## src/rtl/lsu_pkg.sv

```systemverilog
// Shared encodings for the load/store unit: funct3 sizes, FSM states, fault codes
// and the two capture-time legality checks.
package lsu_pkg;

  localparam int unsigned DEFAULT_TIMEOUT = 16;

  localparam logic [2:0] F3_B  = 3'b000;
  localparam logic [2:0] F3_H  = 3'b001;
  localparam logic [2:0] F3_W  = 3'b010;
  localparam logic [2:0] F3_BU = 3'b100;
  localparam logic [2:0] F3_HU = 3'b101;

  typedef enum logic [1:0] {
    ST_IDLE  = 2'b00,
    ST_REQ   = 2'b01,
    ST_DONE  = 2'b10,
    ST_FAULT = 2'b11
  } lsu_state_e;

  typedef enum logic [1:0] {
    FLT_OK       = 2'b00,
    FLT_MISALIGN = 2'b01,
    FLT_ILLEGAL  = 2'b10,
    FLT_TIMEOUT  = 2'b11
  } fault_e;

  // Unsigned sizes only exist for loads.
  function automatic logic f3_illegal(input logic [2:0] f3, input logic is_store);
    logic bad;
    case (f3)
      F3_B, F3_H, F3_W: bad = 1'b0;
      F3_BU, F3_HU:     bad = is_store;
      default:          bad = 1'b1;
    endcase
    return bad;
  endfunction

  function automatic logic f3_misaligned(input logic [2:0] f3, input logic [1:0] addr_lo);
    logic mis;
    case (f3)
      F3_H, F3_HU: mis = addr_lo[0];
      F3_W:        mis = (addr_lo != 2'b00);
      default:     mis = 1'b0;
    endcase
    return mis;
  endfunction

endpackage

```

## src/rtl/lsu_lane_align.sv

```systemverilog
// Combinational lane logic: store byte enables and data replication, plus
// load lane selection with sign or zero extension.
module lsu_lane_align
  import lsu_pkg::*;
(
  input  logic [2:0]  i_funct3,
  input  logic [1:0]  i_addr_lo,
  input  logic        i_is_store,
  input  logic [31:0] i_store_data,
  input  logic [31:0] i_rdata,
  output logic [3:0]  o_be,
  output logic [31:0] o_wdata,
  output logic [31:0] o_load_value
);

  logic [7:0]  w_byte;
  logic [15:0] w_half;

  always_comb begin
    // NOTE: every output gets a default first so no path through the cases can infer a latch.
    w_byte       = i_rdata[7:0];
    w_half       = i_addr_lo[1] ? i_rdata[31:16] : i_rdata[15:0];
    o_be         = 4'b1111;
    o_wdata      = i_store_data;
    o_load_value = i_rdata;

    case (i_addr_lo)
      2'd1:    w_byte = i_rdata[15:8];
      2'd2:    w_byte = i_rdata[23:16];
      2'd3:    w_byte = i_rdata[31:24];
      default: w_byte = i_rdata[7:0];
    endcase

    if (i_is_store) begin
      case (i_funct3)
        F3_B: begin
          o_be    = 4'b0001 << i_addr_lo;
          o_wdata = {4{i_store_data[7:0]}};
        end
        F3_H: begin
          o_be    = 4'b0011 << {i_addr_lo[1], 1'b0};
          o_wdata = {2{i_store_data[15:0]}};
        end
        default: begin
          o_be    = 4'b1111;
          o_wdata = i_store_data;
        end
      endcase
    end

    case (i_funct3)
      F3_B:    o_load_value = {{24{w_byte[7]}}, w_byte};
      F3_BU:   o_load_value = {24'd0, w_byte};
      F3_H:    o_load_value = {{16{w_half[15]}}, w_half};
      F3_HU:   o_load_value = {16'd0, w_half};
      default: o_load_value = i_rdata;
    endcase
  end

endmodule

```

## src/rtl/load_store_unit.sv

```systemverilog
// Single-outstanding load/store unit between the core control path and a
// request/ack data memory; all outputs are registered.
module load_store_unit
  import lsu_pkg::*;
#(
  parameter int unsigned TIMEOUT = DEFAULT_TIMEOUT
) (
  input  logic        clk,
  input  logic        reset,
  input  logic        start,
  input  logic        mem_read,
  input  logic        mem_write,
  input  logic [2:0]  funct3,
  input  logic [31:0] addr,
  input  logic [31:0] store_data,
  output logic        busy,
  output logic        done,
  output logic [31:0] load_data,
  output logic [1:0]  fault,
  output logic        dmem_req,
  output logic        dmem_we,
  output logic [31:0] dmem_addr,
  output logic [31:0] dmem_wdata,
  output logic [3:0]  dmem_be,
  input  logic        dmem_ack,
  input  logic [31:0] dmem_rdata
);

  localparam int CW = $clog2(TIMEOUT + 1);

  lsu_state_e  r_state;
  lsu_state_e  w_next;

  logic          r_op_store;
  logic [2:0]    r_funct3;
  logic [1:0]    r_addr_lo;
  logic [CW-1:0] r_tmo_cnt;

  logic        r_busy;
  logic        r_done;
  logic [31:0] r_load_data;
  fault_e      r_fault;
  logic        r_dmem_req;
  logic        r_dmem_we;
  logic [31:0] r_dmem_addr;
  logic [31:0] r_dmem_wdata;
  logic [3:0]  r_dmem_be;

  logic        w_start_ok;
  logic        w_illegal;
  logic        w_misaligned;
  logic        w_timeout;
  logic        w_in_idle;
  logic [2:0]  w_al_funct3;
  logic [1:0]  w_al_addr_lo;
  logic        w_al_store;
  logic [3:0]  w_be;
  logic [31:0] w_wdata;
  logic [31:0] w_load_value;

  assign w_start_ok   = start & (mem_read ^ mem_write);
  assign w_illegal    = f3_illegal(funct3, mem_write);
  assign w_misaligned = f3_misaligned(funct3, addr[1:0]);
  assign w_timeout    = (r_tmo_cnt == CW'(TIMEOUT - 1));
  assign w_in_idle    = (r_state == ST_IDLE);

  // In IDLE the aligner sees the live request so enables/data are ready on REQ entry;
  // afterwards it sees the captured size and lane for load extraction.
  assign w_al_funct3  = w_in_idle ? funct3    : r_funct3;
  assign w_al_addr_lo = w_in_idle ? addr[1:0] : r_addr_lo;
  assign w_al_store   = w_in_idle ? mem_write : r_op_store;

  lsu_lane_align u_align (
    .i_funct3     (w_al_funct3),
    .i_addr_lo    (w_al_addr_lo),
    .i_is_store   (w_al_store),
    .i_store_data (store_data),
    .i_rdata      (dmem_rdata),
    .o_be         (w_be),
    .o_wdata      (w_wdata),
    .o_load_value (w_load_value)
  );

  always_comb begin
    w_next = r_state;
    case (r_state)
      ST_IDLE: begin
        if (w_start_ok) begin
          w_next = (w_illegal || w_misaligned) ? ST_FAULT : ST_REQ;
        end
      end
      ST_REQ: begin
        if (dmem_ack || w_timeout) begin
          w_next = ST_DONE;
        end
      end
      ST_DONE:  w_next = ST_IDLE;
      ST_FAULT: w_next = ST_IDLE;
      default:  w_next = ST_IDLE;
    endcase
  end

  // NOTE: sequential state uses non-blocking assignments so every register samples pre-edge values.
  always_ff @(posedge clk) begin
    if (reset) begin
      r_state <= ST_IDLE;
    end else begin
      r_state <= w_next;
    end
  end

  always_ff @(posedge clk) begin
    if (reset) begin
      r_op_store   <= 1'b0;
      r_funct3     <= 3'b000;
      r_addr_lo    <= 2'b00;
      r_tmo_cnt    <= '0;
      r_busy       <= 1'b0;
      r_done       <= 1'b0;
      r_load_data  <= 32'd0;
      r_fault      <= FLT_OK;
      r_dmem_req   <= 1'b0;
      r_dmem_we    <= 1'b0;
      r_dmem_addr  <= 32'd0;
      r_dmem_wdata <= 32'd0;
      r_dmem_be    <= 4'b0000;
    end else begin
      r_busy     <= (w_next != ST_IDLE);
      r_done     <= (w_next == ST_DONE) || (w_next == ST_FAULT);
      r_dmem_req <= (w_next == ST_REQ);
      r_fault    <= FLT_OK;

      case (r_state)
        ST_IDLE: begin
          if (w_start_ok) begin
            r_op_store <= mem_write;
            r_funct3   <= funct3;
            r_addr_lo  <= addr[1:0];
            r_tmo_cnt  <= '0;
            if (w_illegal) begin
              r_fault <= FLT_ILLEGAL;
            end else if (w_misaligned) begin
              r_fault <= FLT_MISALIGN;
            end else begin
              r_dmem_we    <= mem_write;
              r_dmem_addr  <= {addr[31:2], 2'b00};
              r_dmem_wdata <= w_wdata;
              r_dmem_be    <= w_be;
            end
          end
        end
        ST_REQ: begin
          if (dmem_ack) begin
            if (!r_op_store) begin
              r_load_data <= w_load_value;
            end
          end else if (w_timeout) begin
            r_fault     <= FLT_TIMEOUT;
            r_load_data <= 32'd0;
          end else begin
            r_tmo_cnt <= r_tmo_cnt + 1'b1;
          end
        end
        default: ;
      endcase
    end
  end

  assign busy       = r_busy;
  assign done       = r_done;
  assign load_data  = r_load_data;
  assign fault      = r_fault;
  assign dmem_req   = r_dmem_req;
  assign dmem_we    = r_dmem_we;
  assign dmem_addr  = r_dmem_addr;
  assign dmem_wdata = r_dmem_wdata;
  assign dmem_be    = r_dmem_be;

endmodule

```

## config.mk

```make
export PLATFORM = asap7
export DESIGN_NAME = load_store_unit
export DESIGN_NICKNAME = d
export VERILOG_FILES = /design/src/rtl/lsu_pkg.sv /design/src/rtl/lsu_lane_align.sv /design/src/rtl/load_store_unit.sv
export SDC_FILE = /design/constraint.sdc
export NUM_CORES = 1
export LEC_CHECK = 0
export BUFFER_PORTS_ARGS = -buffer_cell BUFx2_ASAP7_75t_R
export CAP_MARGIN = 20
export CORE_AREA = 2.5 2.5 16.8 17
export CORNER = BC
export DETAILED_ROUTE_END_ITERATION = 8
export DIE_AREA = 0 0 19.3 19.5
export PLACE_DENSITY = 0.69
export SLEW_MARGIN = 20
export SYNTH_ARGS = -nofsm -noshare
export SYNTH_HDL_FRONTEND = slang
export SYNTH_SLANG_ARGS = --single-unit
```

## constraint.sdc

```tcl
# times in ps, capacitances in fF
create_clock -name clk -period 270 [get_ports clk]
set_input_delay 13.5 -clock clk [delete_from_list [all_inputs] [get_ports clk]]
set_output_delay 13.5 -clock clk [all_outputs]
set_load 3 [all_outputs]
```

# --- Word-level counts from Yosys, hierarchy flattened ---
# Index checks and enable logic that the tools add are counted.
word_totals:
  register_bits: 117
  word_cells: 89
  output_inout_bits: 106
  in_bits: 105
classes:
  reduce_logical: 18
  n_addsub: 1
  n_bitwise: 4
  eq_ne: 21
  muxes: 29
  n_shift: 2
ops:
  columns: ["operator", "n"]
  rows:
  - ["$mux 32", 4]
  - ["$pmux 32 s4", 1]
  - ["$pmux 32 s2", 1]
  - ["$pmux 8 s3", 1]
  - ["$mux 16", 1]
  - ["$mux 2", 8]
  - ["$mux 5", 3]
  - ["$eq 2x2->1 const B", 6]
  - ["$eq 3x3->1 const B", 4]
  - ["$pmux 5 s2", 1]
  - ["$ne 2x2->1 const B", 4]
  - ["$pmux 4 s2", 1]
  - ["$reduce_and 4->1", 2]
  - ["$reduce_bool 2->1", 4]
  - ["$eq 2x1->1 const B", 3]
  - ["$eq 3x1->1 const B", 2]
  - ["$logic_not 3->1", 2]
  - ["$pmux 2 s3", 1]
  - ["$reduce_or 2->1", 3]
  - ["$add 5x1->5 const B", 1]
  - ["$eq 5x4->1 const B", 1]
  - ["$mux 4", 1]
  - ["$pmux 1 s2", 2]
  - ["$pmux 2 s2", 1]
  - ["other kinds (13)", 17]

# --- Logic depth before layout (Yosys ltp) ---
# Gate-level depths: netlist of the first run.
logic_depth:
  depth_word: 9
  mapped_depth: 10
  ltp_nobuf: 6

# --- By module ---
# Synthesis of the first run repeated with hierarchy kept, for this count alone.
hier_totals:
  cells_unflattened: 899
  hier_area_um2: 105.268
modules_own_cells:
  columns: ["module", "cells_per_inst", "instances", "area_per_inst_um2", "seq_area_each_um2"]
  rows:
  - ["load_store_unit", 699, 1, 86.430, 33.826]
  - ["lsu_lane_align", 200, 1, 18.837, 0.000]

# --- Least setup slack after synthesis of the first run ---
# No wires, ideal clock.
synth_path:
  kind: "reg-to-reg"
  from: "register r_state[0]"
  to: "register r_dmem_addr[28] (netlist: dmem_addr[28])"
  t_required_ps: 254.8
  t_arrival_ps: 206.6
  path_stages_with_launch: 9
  synth_period_minus_slack_ps: 221.8
  path_buffers: 3
  path_slack_ps: 48.2
  path_cell_list: "DFFHQNx1 -> AND3x1 -> NAND2x1 -> AO21x1 -> BUFx2 -> BUFx3 -> BUFx3 -> NAND2x1 -> OA211x2"
synth_via:
  elab_chain_cells: 2
synth_lines:
  columns: ["element", "line_no", "rtl"]
  rows:
  - ["start: declaration", "load_store_unit.sv:31", "lsu_state_e r_state;"]
  - ["start signal: assignment", "load_store_unit.sv:108", "r_state <= w_next;"]
  - ["$logic_not 2->1", "load_store_unit.sv:133", "case (r_state)"]
  - ["$reduce_and 4->1 (no source line)", null, null]
  - ["end signal: assignment", "load_store_unit.sv:146", "r_dmem_addr <= {addr[31:2], 2'b00};"]
  - ["end: declaration", "load_store_unit.sv:45", "logic [31:0] r_dmem_addr;"]
# No other way between the ends.
# A chain may end at the register's enable or synchronous reset.

# --- Final worst setup path of the first run ---
layout_path:
  from: "register r_state[0]"
  to: "register r_load_data[14] (netlist: load_data[14])"
layout_via:
  elab_chain_cells: 7
  elab_cells_between_ends: 17
  cone_classes: "eq/ne: 7; mux: 7; reduce/logical: 3"
layout_lines:
  columns: ["element", "line_no", "rtl"]
  rows:
  - ["$logic_not 2->1", "load_store_unit.sv:65", "assign w_in_idle = (r_state == ST_IDLE);"]
  - ["$mux 2", "load_store_unit.sv:70", "assign w_al_addr_lo = w_in_idle ? addr[1:0] : r_addr_lo;"]
  - ["$eq 2x2->1 or $eq 2x1->1 (tied branches)", "lsu_lane_align.sv:27", "case (i_addr_lo)"]
  - ["$pmux 8 s3", "lsu_lane_align.sv:27", null]
  - ["$pmux 32 s4", "lsu_lane_align.sv:51", "case (i_funct3)"]
  - ["$mux 32", "load_store_unit.sv:154", "if (!r_op_store) begin"]
  - ["$mux 32", "load_store_unit.sv:153", "if (dmem_ack) begin"]
  - ["end signal: assignment", "load_store_unit.sv:155", "r_load_data <= w_load_value;"]
  - ["end: declaration", "load_store_unit.sv:41", "logic [31:0] r_load_data;"]
# Parallel ways exist; a longest one is shown, timed or not. The select of a mux whose other input is x is not followed.

==> flow_metrics.py, run 1 <==
metrics = {
    "logic_synthesis": {
        "synthCells": 690,
        "synth_cell_types": 34,
        "synthTopCellsByArea": "DFFHQNx1 (39%), NAND2x1 (8.1%), OA211x2 (7.6%)",
        "synth.most_common_cell": "INVx1",
        "synth_top_area_frac": 0.391,
        "ys.flop_type": "DFFHQNx1",
        "yosys.area.top_type": "DFFHQNx1",
        "synth_seq_cells": 116,
        "synth_top_cells_by_count": "INVx1 (121), DFFHQNx1 (116), NAND2x1 (80)",
        "synth.avg_cell_area_sq_um": 0.125,
        "syn_area_sq_um": 86.4,
        "yosysWarnings": 1,
        "yosysSeqAreaShare": 0.391,
        "synthArstFlopShare": 0,
    },
    "power": {
        "internal_power_w": 0.00149,
        "vdd_ir_drop_max_mv": 6.42,
        "net-switching-power_w": 0.000601,
        "p_comb_frac": 0.238,
        "clkPwrFrac": 0.419,
        "switching_share": 0.288,
        "p_leak_nw": 82.1,
        "power_density_nw_per_um2": 16200,
        "seqPwrFrac": 0.343,
    },
    "die": {
        "pin_count": 211,
        "coreArea_sq_um": 200,
        "dieArea_sq_um": 376,
        "initial_core_util": 0.432,
        "row_count": 52,
        "die_width_microns": 19.3,
        "die_y_microns": 19.5,
    },
    "grt": {
        "grt_max_degree": 47,
        "grt_pass1_vias": 7558,
        "grt_pass1_wl_mm": 3.95,
        "gr-total-overflow": 0,
        "grt_usage": 0.0824,
    },
    "drt": {
        "routedWlPerCell_microns": 2.17,
        "wl_m4_microns": 431,
        "dr.pass1.iters": 4,
        "drtIter0Drc": 121,
        "wl_m3_mm": 1.26,
        "ant_nets": 0,
        "drc": 0,
        "via_per_inst": 6.41,
        "drt-total-wl_mm": 2.74,
        "maxUsedRoutingLayer": "M5",
        "num_vias": 8116,
        "wl_m2_microns": 941,
    },
    "clock_network": {
        "cts.sinks": 116,
        "cts_tree": "built",
        "clk_pin_slew_worst_paths_ps": 12,
        "cts.path.max_buffers": 2,
        "cts_root_buf": "BUFx4",
        "insertion_delay_ps": 62,
        "h-tree-depth": 4,
        "numCtsBuffers": 17,
    },
    "placed_design": {
        "gp_congestion": 0.548,
        "hpwl_mm": 1.88,
        "portBuffers": 208,
        "placed_area_sq_um": 103,
    },
    "timing": {
        "setup_viol": 0,
        "rsz0062_at_grt": "no",
        "tightest_slew_ps": 86.2,
        "relSlewSlack": 0.731,
        "min_period_ps": 260,
        "report.final.slew_viol_count": 0,
        "max_clock_freq_mhz": 3850,
        "finalHoldViolations": 0,
        "setup-tns-final_ps": 0,
        "skew_ps": 3.83,
        "post-route-period-util": 0.961,
    },
    "finish": {
        "fin_area_sq_um": 129,
        "drive_above_1_share": 0.568,
        "syn_to_final_growth_pct": 48.9,
        "final_net_count": 1254,
        "diodes": 0,
    },
    "run_status": {
        "status": "finished clean",
    },
    "setup_path": {
        "start_kind": "flip-flop",
        "cp_data_required_time_ps": 327,
        "end_kind": "flip-flop",
        "arrival_ps": 317,
        "crit_fanout": 12,
        "critical_path_class": "flip-flop to flip-flop",
    },
    "flow_run": {
        "maxCapViolCount": 0,
    },
    "hold_path": {
        "hold_path_class": "primary input to flip-flop",
    },
}
cell usage in the layout (no fill, tap or decap), drive strengths merged, types with 2 or more instances in the layout:
cell type,Yosys,routed
OA211,56,57
AND3,38,38
CKINVDC,0,4
AO21,45,45
DFFHQN,116,116
OR2,3,3
NAND2,81,82
AOI221,20,20
OR4,4,4
AOI211,2,2
AOI21,10,10
AO221,11,11
TIELO,1,2
AO222,5,5
NOR2,9,9
AND2,37,37
OR3,22,22
OAI21,4,4
BUF,54,512
AO22,32,32
INV,121,128
AND4,5,5
OA21,7,7
final timing paths:
check	from	end	slack [ps]	depth (start not counted)
max	r_state[0]	load_data[14]	10	8
min	dmem_rdata[31]	load_data[31]	2	4
max reg2reg	r_state[0]	load_data[14]	10	8
min reg2reg	dmem_we	dmem_we	41	1
metal layers:
layer,vias up,track usage
M3,573,0.155
M5,0,0.0244
M1,3274,-
M6,0,0
M4,112,0.0629
M2,4157,0.163
M7,-,0
area by class of cell:
| class | count | area, sq um |
|---|---|---|
| Fill cell | 958 | 71.5 |
| Multi-Input combinational cell | 400 | 43.2 |
| Timing Repair Buffer | 491 | 36.5 |
| Sequential cell | 116 | 33.8 |
| Inverter | 121 | 5.29 |
| Clock buffer | 21 | 4.71 |
| Tap cell | 104 | 3.03 |
| Clock inverter | 11 | 2.04 |
| Tie cell | 2 | 0.0875 |
timing repair:
item	CTS	global route
endpoints found under the hold margin	108	40
endpoints found under the setup margin	0	13
hold buffers	204	58
resized for setup	0	2
setup buffers	0	0
registers in the layout, summed over array words and instances, names as in the netlist:
| signal | flops |
|---|---|
| r_state | 2 |
| dmem_addr | 30 |
| dmem_we | 1 |
| fault | 2 |
| r_tmo_cnt | 5 |
| r_op_store | 1 |
| dmem_wdata | 32 |
| load_data | 32 |
| r_addr_lo | 2 |
| busy | 1 |
| dmem_req | 1 |
| r_funct3 | 3 |
| dmem_be | 4 |
power by group through the flow:
stage	Sequential, W	Clock (W)	Combinational [W]
2_1_floorplan	0.000733	0	0.000312
3_3_place_gp	0.000736	0	0.000399
3_5_place_dp	0.000735	0	0.000400
4_1_cts	0.000716	0.000880	0.000472
5_1_grt	0.000718	0.000904	0.000519
6_report	0.000717	0.000876	0.000498
critical path, stage by stage (launching register included):
cell and delay (ps):
DFFHQNx2 58, AND2x4 27, AO31x2 17, OR5x1 35
OA211x2 43, AO221x1 27, BUFx2 14, AO22x2 17
BUFx2 13
cell families after synthesis:
group / count (synthesis) / synth area share
DFF: 116 / 0.391
and+or+nand+nor: 200 / 0.206
xor gates and xnor gates: 2 / 0.00371
buffers and inverters: 175 / 0.111
AOI/OAI and AO/OA: 196 / 0.288
other: 1 / 0.000506
per-stage QoR:
stage | hold WS [ps] | utilization | setup slack (ps) | total power [W] | instances
global placement | 35.0 | 0.512 | 27.9 | 0.00113 | 970
floorplan | 21.4 | - | 48.2 | 0.00105 | 691
detailed placement | 35.5 | 0.512 | 25.9 | 0.00114 | 970
CTS | -18.9 | 0.620 | 1.30 | 0.00207 | 1206
finish | 1.77 | 0.643 | 10.4 | 0.00209 | 1266
global route | 0.181 | 0.643 | 0.868 | 0.00214 | 1266
Note: power is estimated with default switching activity, not from simulation.
==> run 2, diff against run 1 <==
--- a/config.mk
+++ b/config.mk
@@ -6,4 +6,5 @@
 export NUM_CORES = 1
 export LEC_CHECK = 0
+export ABC_CLOCK_PERIOD_IN_PS = 270
 export BUFFER_PORTS_ARGS = -buffer_cell BUFx2_ASAP7_75t_R
 export CAP_MARGIN = 20
@@ -12,4 +13,5 @@
 export DETAILED_ROUTE_END_ITERATION = 8
 export DIE_AREA = 0 0 19.3 19.5
+export MAX_ROUTING_LAYER = M5
 export PLACE_DENSITY = 0.69
 export SLEW_MARGIN = 20
==> constraint.sdc (replaced) <==
# times in ps, capacitances in fF
create_clock -name clk -period 270 [get_ports clk]
set_input_delay 81 -clock clk [delete_from_list [all_inputs] [get_ports clk]]
set_output_delay 81 -clock clk [all_outputs]
set_load 3 [all_outputs]
==> run 2 against run 1 <==
Against the previous run:
- cell area decreased by 15%
- critical path depth decreased by 2
- via count decreased by 16%
- count of clock-buffer cells in the layout increased by 4
- combinational power decreased by 19%
- maximum frequency increased by 2.4%
- power increased by 2.3%
- critical endpoint is now load_data[13]
- largest cell class unchanged
- largest power group unchanged
==> flow_metrics.py, run 2 (synthesis results as in run 1) <==
metrics = {
    "timing": {
        "max_clock_freq_mhz": 3950,
        "finalHoldViolations": 0,
        "setup_viol": 0,
        "rsz0062_at_grt": "no",
        "report.final.slew_viol_count": 0,
        "min_period_ps": 253,
        "tightest_slew_ps": 79.5,
        "relSlewSlack": 0.752,
        "skew_ps": 4.10,
        "post-route-period-util": 0.939,
        "setup_slack_ps": 16.5,
        "setup-tns-final_ps": 0,
    },
    "power": {
        "p_leak_nw": 70.3,
        "internal_power_w": 0.00158,
        "power_w": 0.00214,
        "vdd_ir_drop_max_mv": 5.75,
        "switching_share": 0.259,
        "net-switching-power_w": 0.000554,
        "p_comb_frac": 0.188,
        "seqPwrFrac": 0.335,
        "clkPwrFrac": 0.477,
        "power_density_nw_per_um2": 19400,
    },
    "placed_design": {
        "gp_congestion": 0.592,
        "dp_cells": 971,
        "portBuffers": 208,
        "hpwl_mm": 1.88,
        "dp_slack_ps": 2.59,
    },
    "die": {
        "row_count": 52,
        "pin_count": 211,
        "die_width_microns": 19.3,
        "initial_core_util": 0.432,
        "die_y_microns": 19.5,
        "coreArea_sq_um": 200,
        "dieArea_sq_um": 376,
    },
    "setup_path": {
        "worstReg2RegEnd": "load_data[13]",
        "arrival_ps": 309,
        "rr_worst_depth": 6,
        "start_kind": "flip-flop",
        "r2r-start": "r_state[0]",
        "end_kind": "flip-flop",
        "cp_data_required_time_ps": 326,
        "critical_path_class": "flip-flop to flip-flop",
        "reg2reg_slack_ps": 17,
        "crit_fanout": 24,
    },
    "hold_path": {
        "hp-start": "addr[20]",
        "hold_path_end": "dmem_addr[20]",
        "min_path_cells": 2,
        "hold_path_class": "primary input to flip-flop",
    },
    "clock_network": {
        "h-tree-depth": 4,
        "cts_resized": 0,
        "cts_root_buf": "BUFx4",
        "cts.path.max_buffers": 2,
        "postCtsSetupRepairBufs": 0,
        "cts.sinks": 116,
        "cts_tree": "built",
        "numCtsBuffers": 17,
        "clk_pin_slew_worst_paths_ps": 13,
        "ctsHoldBuffers": 0,
        "insertion_delay_ps": 62,
    },
    "drt": {
        "drtIter0Drc": 206,
        "ant_nets": 0,
        "drc": 0,
        "routedWlPerCell_microns": 2.42,
        "via_per_inst": 6.79,
        "dr.pass1.iters": 4,
        "num_vias": 6807,
        "drt-total-wl_mm": 2.43,
    },
    "finish": {
        "stdcell_count": 1003,
        "syn_to_final_growth_pct": 27.3,
        "multi_input_area_sq_um": 43.0,
        "fill_cells": 1076,
        "mostFrequentLayoutCells": "BUFx2 (208), INVx1 (121), DFFHQNx1 (116)",
        "drive_above_1_share": 0.440,
        "final_net_count": 991,
        "diodes": 0,
        "final_common_cell": "BUFx2",
        "register_area_sq_um": 33.8,
    },
    "grt": {
        "grt_use_m2": 0.159,
        "use_m3": 0.131,
        "busiest_layer": "M2",
        "grt_usage": 0.0985,
        "grt_pass1_wl_mm": 3.56,
        "gr-total-overflow": 0,
        "m4_usage": 0.0579,
        "grt_max_degree": 46,
        "grt_pass1_vias": 6361,
    },
    "run_status": {
        "status": "finished clean",
    },
    "flow_run": {
        "maxCapViolCount": 0,
    },
}
## run 2: worst max-delay path, cell delays in order (launching register included)
cell and delay [ps]:
DFFHQNx1 55, NAND2x2 42, NOR2x1 17, OR5x1 28, OA211x2 49, AO221x1 31
AO22x2 18
## run 2: worst max path at each step
| stage | start | endpoint | slack [ps] | depth (start not counted) |
|---|---|---|---|---|
| after floorplan | funct3[1] | dmem_addr[28] | 11 | 9 |
| after global placement | addr[1] | load_data[10] | 4 | 7 |
| after detailed placement | addr[1] | load_data[8] | 3 | 7 |
| after CTS | r_state[0] | load_data[13] | 21 | 6 |
| after global routing | r_state[0] | load_data[8] | 7 | 6 |
| final | r_state[0] | load_data[13] | 17 | 6 |
## run 2: area by class of cell
cell class,count,share of cell area
timing repair buffer,230,0.158
tie,2,0.000795
clock buffer,25,0.0577
clock inverter,7,0.00981
inverter,121,0.0481
multi-input combinational,398,0.391
sequential,116,0.307
tap,104,0.0276
## run 2: metal layers
metal,up-vias,routed length (microns),share of wire
M3,440,1010,0.41
M6,0,0,0
M4,110,387,0.16
M2,3513,915,0.38
M5,0,122,0.050
M1,2744,-,-
M7,-,0,0
## run 2: metrics by stage
| stage | area (sq um) | utilization | hold slack, ps |
|---|---|---|---|
| floorplan | 86.5 | - | 39.1 |
| global placement | 103 | 0.513 | 40.8 |
| detailed placement | 103 | 0.513 | 40.5 |
| CTS | 110 | 0.550 | 36.1 |
| global route | 110 | 0.550 | 34.3 |
| finish | 110 | 0.550 | 38.0 |
## run 2: power groups by stage
stage               Sequential [W]  Combinational (W)  Clock (W)
global placement          0.000736           0.000400          0
CTS                       0.000716           0.000403    0.00103
finish                    0.000716           0.000402    0.00102
detailed placement        0.000735           0.000402          0
global route              0.000717           0.000420    0.00105
floorplan                 0.000733           0.000312          0
==> run 3, diff against run 2 <==
Settings changed: CORE_AREA 2.5 2.5 16.8 17 to 2.5 2.5 18.4 18.6, DIE_AREA 0 0 19.3 19.5 to 0 0 20.9 21.1, PLACE_DENSITY 0.69 to unset.
==> run 3 against run 2 <==
Against the previous run:
- final cell count rose by 1.5%
- die area grew 17%
- maximum frequency down 0.90%
- count of clock-buffer cells in the layout fell by 3
- non-clock buffer count grew 3
- worst hold slack got worse by 2.5 ps
- combinational power about the same
- first-iteration DRC count decreased by 26%
- sequential cell count is the same
- critical path depth stayed put
- power down 5.1%
- worst setup slack worse by 2.3 ps
==> flow_metrics.py, run 3 (synthesis results as in run 1) <==
metrics = {
    "setup_path": {
        "start_kind": "flip-flop",
        "reg2reg_slack_ps": 14,
        "worstReg2RegEnd": "load_data[9]",
        "critical_path_class": "flip-flop to flip-flop",
        "arrival_ps": 312,
        "rr_worst_depth": 6,
        "cp-endpoint": "load_data[9]",
        "path_depth": 6,
        "cp_data_required_time_ps": 327,
        "cp_cell_sequence": "NAND2x2 -> NOR2x1 -> OR5x1 -> OA211x2 -> AO221x1 -> AO22x2",
        "cpPeakStageDelay_ps": 55,
        "crit_start": "r_state[0]",
        "cp_top_family": "compound AO/OA/AOI/OAI gates",
        "crit_fanout": 24,
        "end_kind": "flip-flop",
        "r2r-start": "r_state[0]",
        "path_buf_inv": 0,
        "crit_slowest_cell": "DFFHQNx1",
    },
    "finish": {
        "syn_to_final_growth_pct": 27.3,
        "mostFrequentLayoutCells": "BUFx2 (208), INVx1 (121), DFFHQNx1 (116)",
        "final_net_count": 994,
        "diodes": 0,
        "drive_above_1_share": 0.442,
        "fin_util": 0.444,
        "final_common_cell": "BUFx2",
    },
    "clock_network": {
        "postCtsSetupRepairBufs": 0,
        "cts_root_buf": "BUFx4",
        "cts_tree": "built",
        "cts.sinks": 116,
        "h-tree-depth": 4,
        "cts_resized": 0,
        "cts.path.max_buffers": 2,
        "ctsHoldBuffers": 0,
        "numCtsBuffers": 17,
        "insertion_delay_ps": 63,
        "clk_pin_slew_worst_paths_ps": 15,
    },
    "timing": {
        "setup-tns-final_ps": 0,
        "setup_viol": 0,
        "rsz0062_at_grt": "no",
        "post-route-period-util": 0.947,
        "tightest_slew_ps": 91.8,
        "relSlewSlack": 0.713,
        "max_clock_freq_mhz": 3910,
        "min_period_ps": 256,
        "finalHoldViolations": 0,
        "skew_ps": 4.43,
        "report.final.slew_viol_count": 0,
    },
    "flow_run": {
        "maxCapViolCount": 0,
    },
    "drt": {
        "drc": 0,
        "routedWlPerCell_microns": 2.46,
        "wl_m4_microns": 385,
        "wl_m3_mm": 1.03,
        "num_vias": 6858,
        "drtIter0Drc": 153,
        "ant_nets": 0,
        "drt-total-wl_mm": 2.51,
        "maxUsedRoutingLayer": "M5",
        "dr.pass1.iters": 4,
        "wl_m2_microns": 965,
        "via_per_inst": 6.74,
    },
    "power": {
        "vdd_ir_drop_max_mv": 6.94,
        "p_leak_nw": 69.9,
        "power_density_nw_per_um2": 18400,
        "power_w": 0.00203,
    },
    "placed_design": {
        "hpwl_mm": 1.96,
        "gp_congestion": 0.563,
        "portBuffers": 208,
    },
    "die": {
        "die_width_microns": 20.9,
        "initial_core_util": 0.349,
        "row_count": 58,
        "dieArea_sq_um": 441,
        "coreArea_sq_um": 248,
        "die_y_microns": 21.1,
        "pin_count": 211,
    },
    "hold_path": {
        "hold_path_class": "primary input to flip-flop",
    },
    "grt": {
        "grt_usage": 0.0870,
        "grt_pass1_wl_mm": 3.69,
        "grt_max_degree": 32,
        "grt_pass1_vias": 6351,
        "gr-total-overflow": 0,
    },
    "run_status": {
        "status": "finished clean",
    },
}
## run 3: cell count changes in the layout (fill, tap and decap cells not counted)
cell,previous run,this run
INVx6,1,5
BUFx3,17,19
INVx3,3,0
INVx5,1,2
BUFx6f,5,6
BUFx24,6,3
CKINVDCx6p67,0,1
## run 3: layout make-up
cell class	instances	area, sq um
Clock inverter	10	1.78
Multi-Input combinational cell	398	43.0
Clock buffer	22	5.03
Inverter	121	5.29
Tap cell	116	3.38
Sequential cell	116	33.8
Fill cell	1292	138
Tie cell	2	0.0875
Timing Repair Buffer	233	17.7
## run 3: worst min-delay path by stage
stage / from / end / slack (ps) / cells after the start
after floorplan: dmem_we / dmem_we / 39 / 1
after CTS: addr[25] / dmem_addr[25] / 33 / 2
after global placement: dmem_we / dmem_we / 41 / 1
after global routing: addr[11] / dmem_addr[11] / 31 / 2
final: addr[20] / dmem_addr[20] / 35 / 2
after detailed placement: dmem_we / dmem_we / 40 / 1
## run 3: metrics by stage
stage	cell area (sq um)	worst slack (ps)	cells	hold WS, ps
floorplan	86.5	11.1	691	39.1
CTS	110	18.2	1018	33.0
global placement	103	3.87	986	40.7
finish	110	14.2	1018	35.4
detailed placement	103	1.71	986	40.4
global route	110	5.09	1018	30.9
## run 3: layer usage
layer  vias up  global-route usage
M7           -                   -
M6           0                   -
M5           0              0.0241
M4         103              0.0525
M3         406               0.113
M2        3599               0.143
M1        2750                   -
## run 3: worst register-to-register path: stages, from the launching register on
cell      delay (ps)
DFFHQNx1          55
NAND2x2           44
NOR2x1            21
OR5x1             28
OA211x2           49
AO221x1           36
AO22x2            18
## run 3: report_power, final
part / switching, W / leakage (nW) / internal (W) / total, W
Combinational: 0.000208 / 45.0 / 0.000196 / 0.000403
Clock: 0.000346 / 5.85 / 0.000564 / 0.000911
Sequential: 0.0000213 / 19.0 / 0.000694 / 0.000715
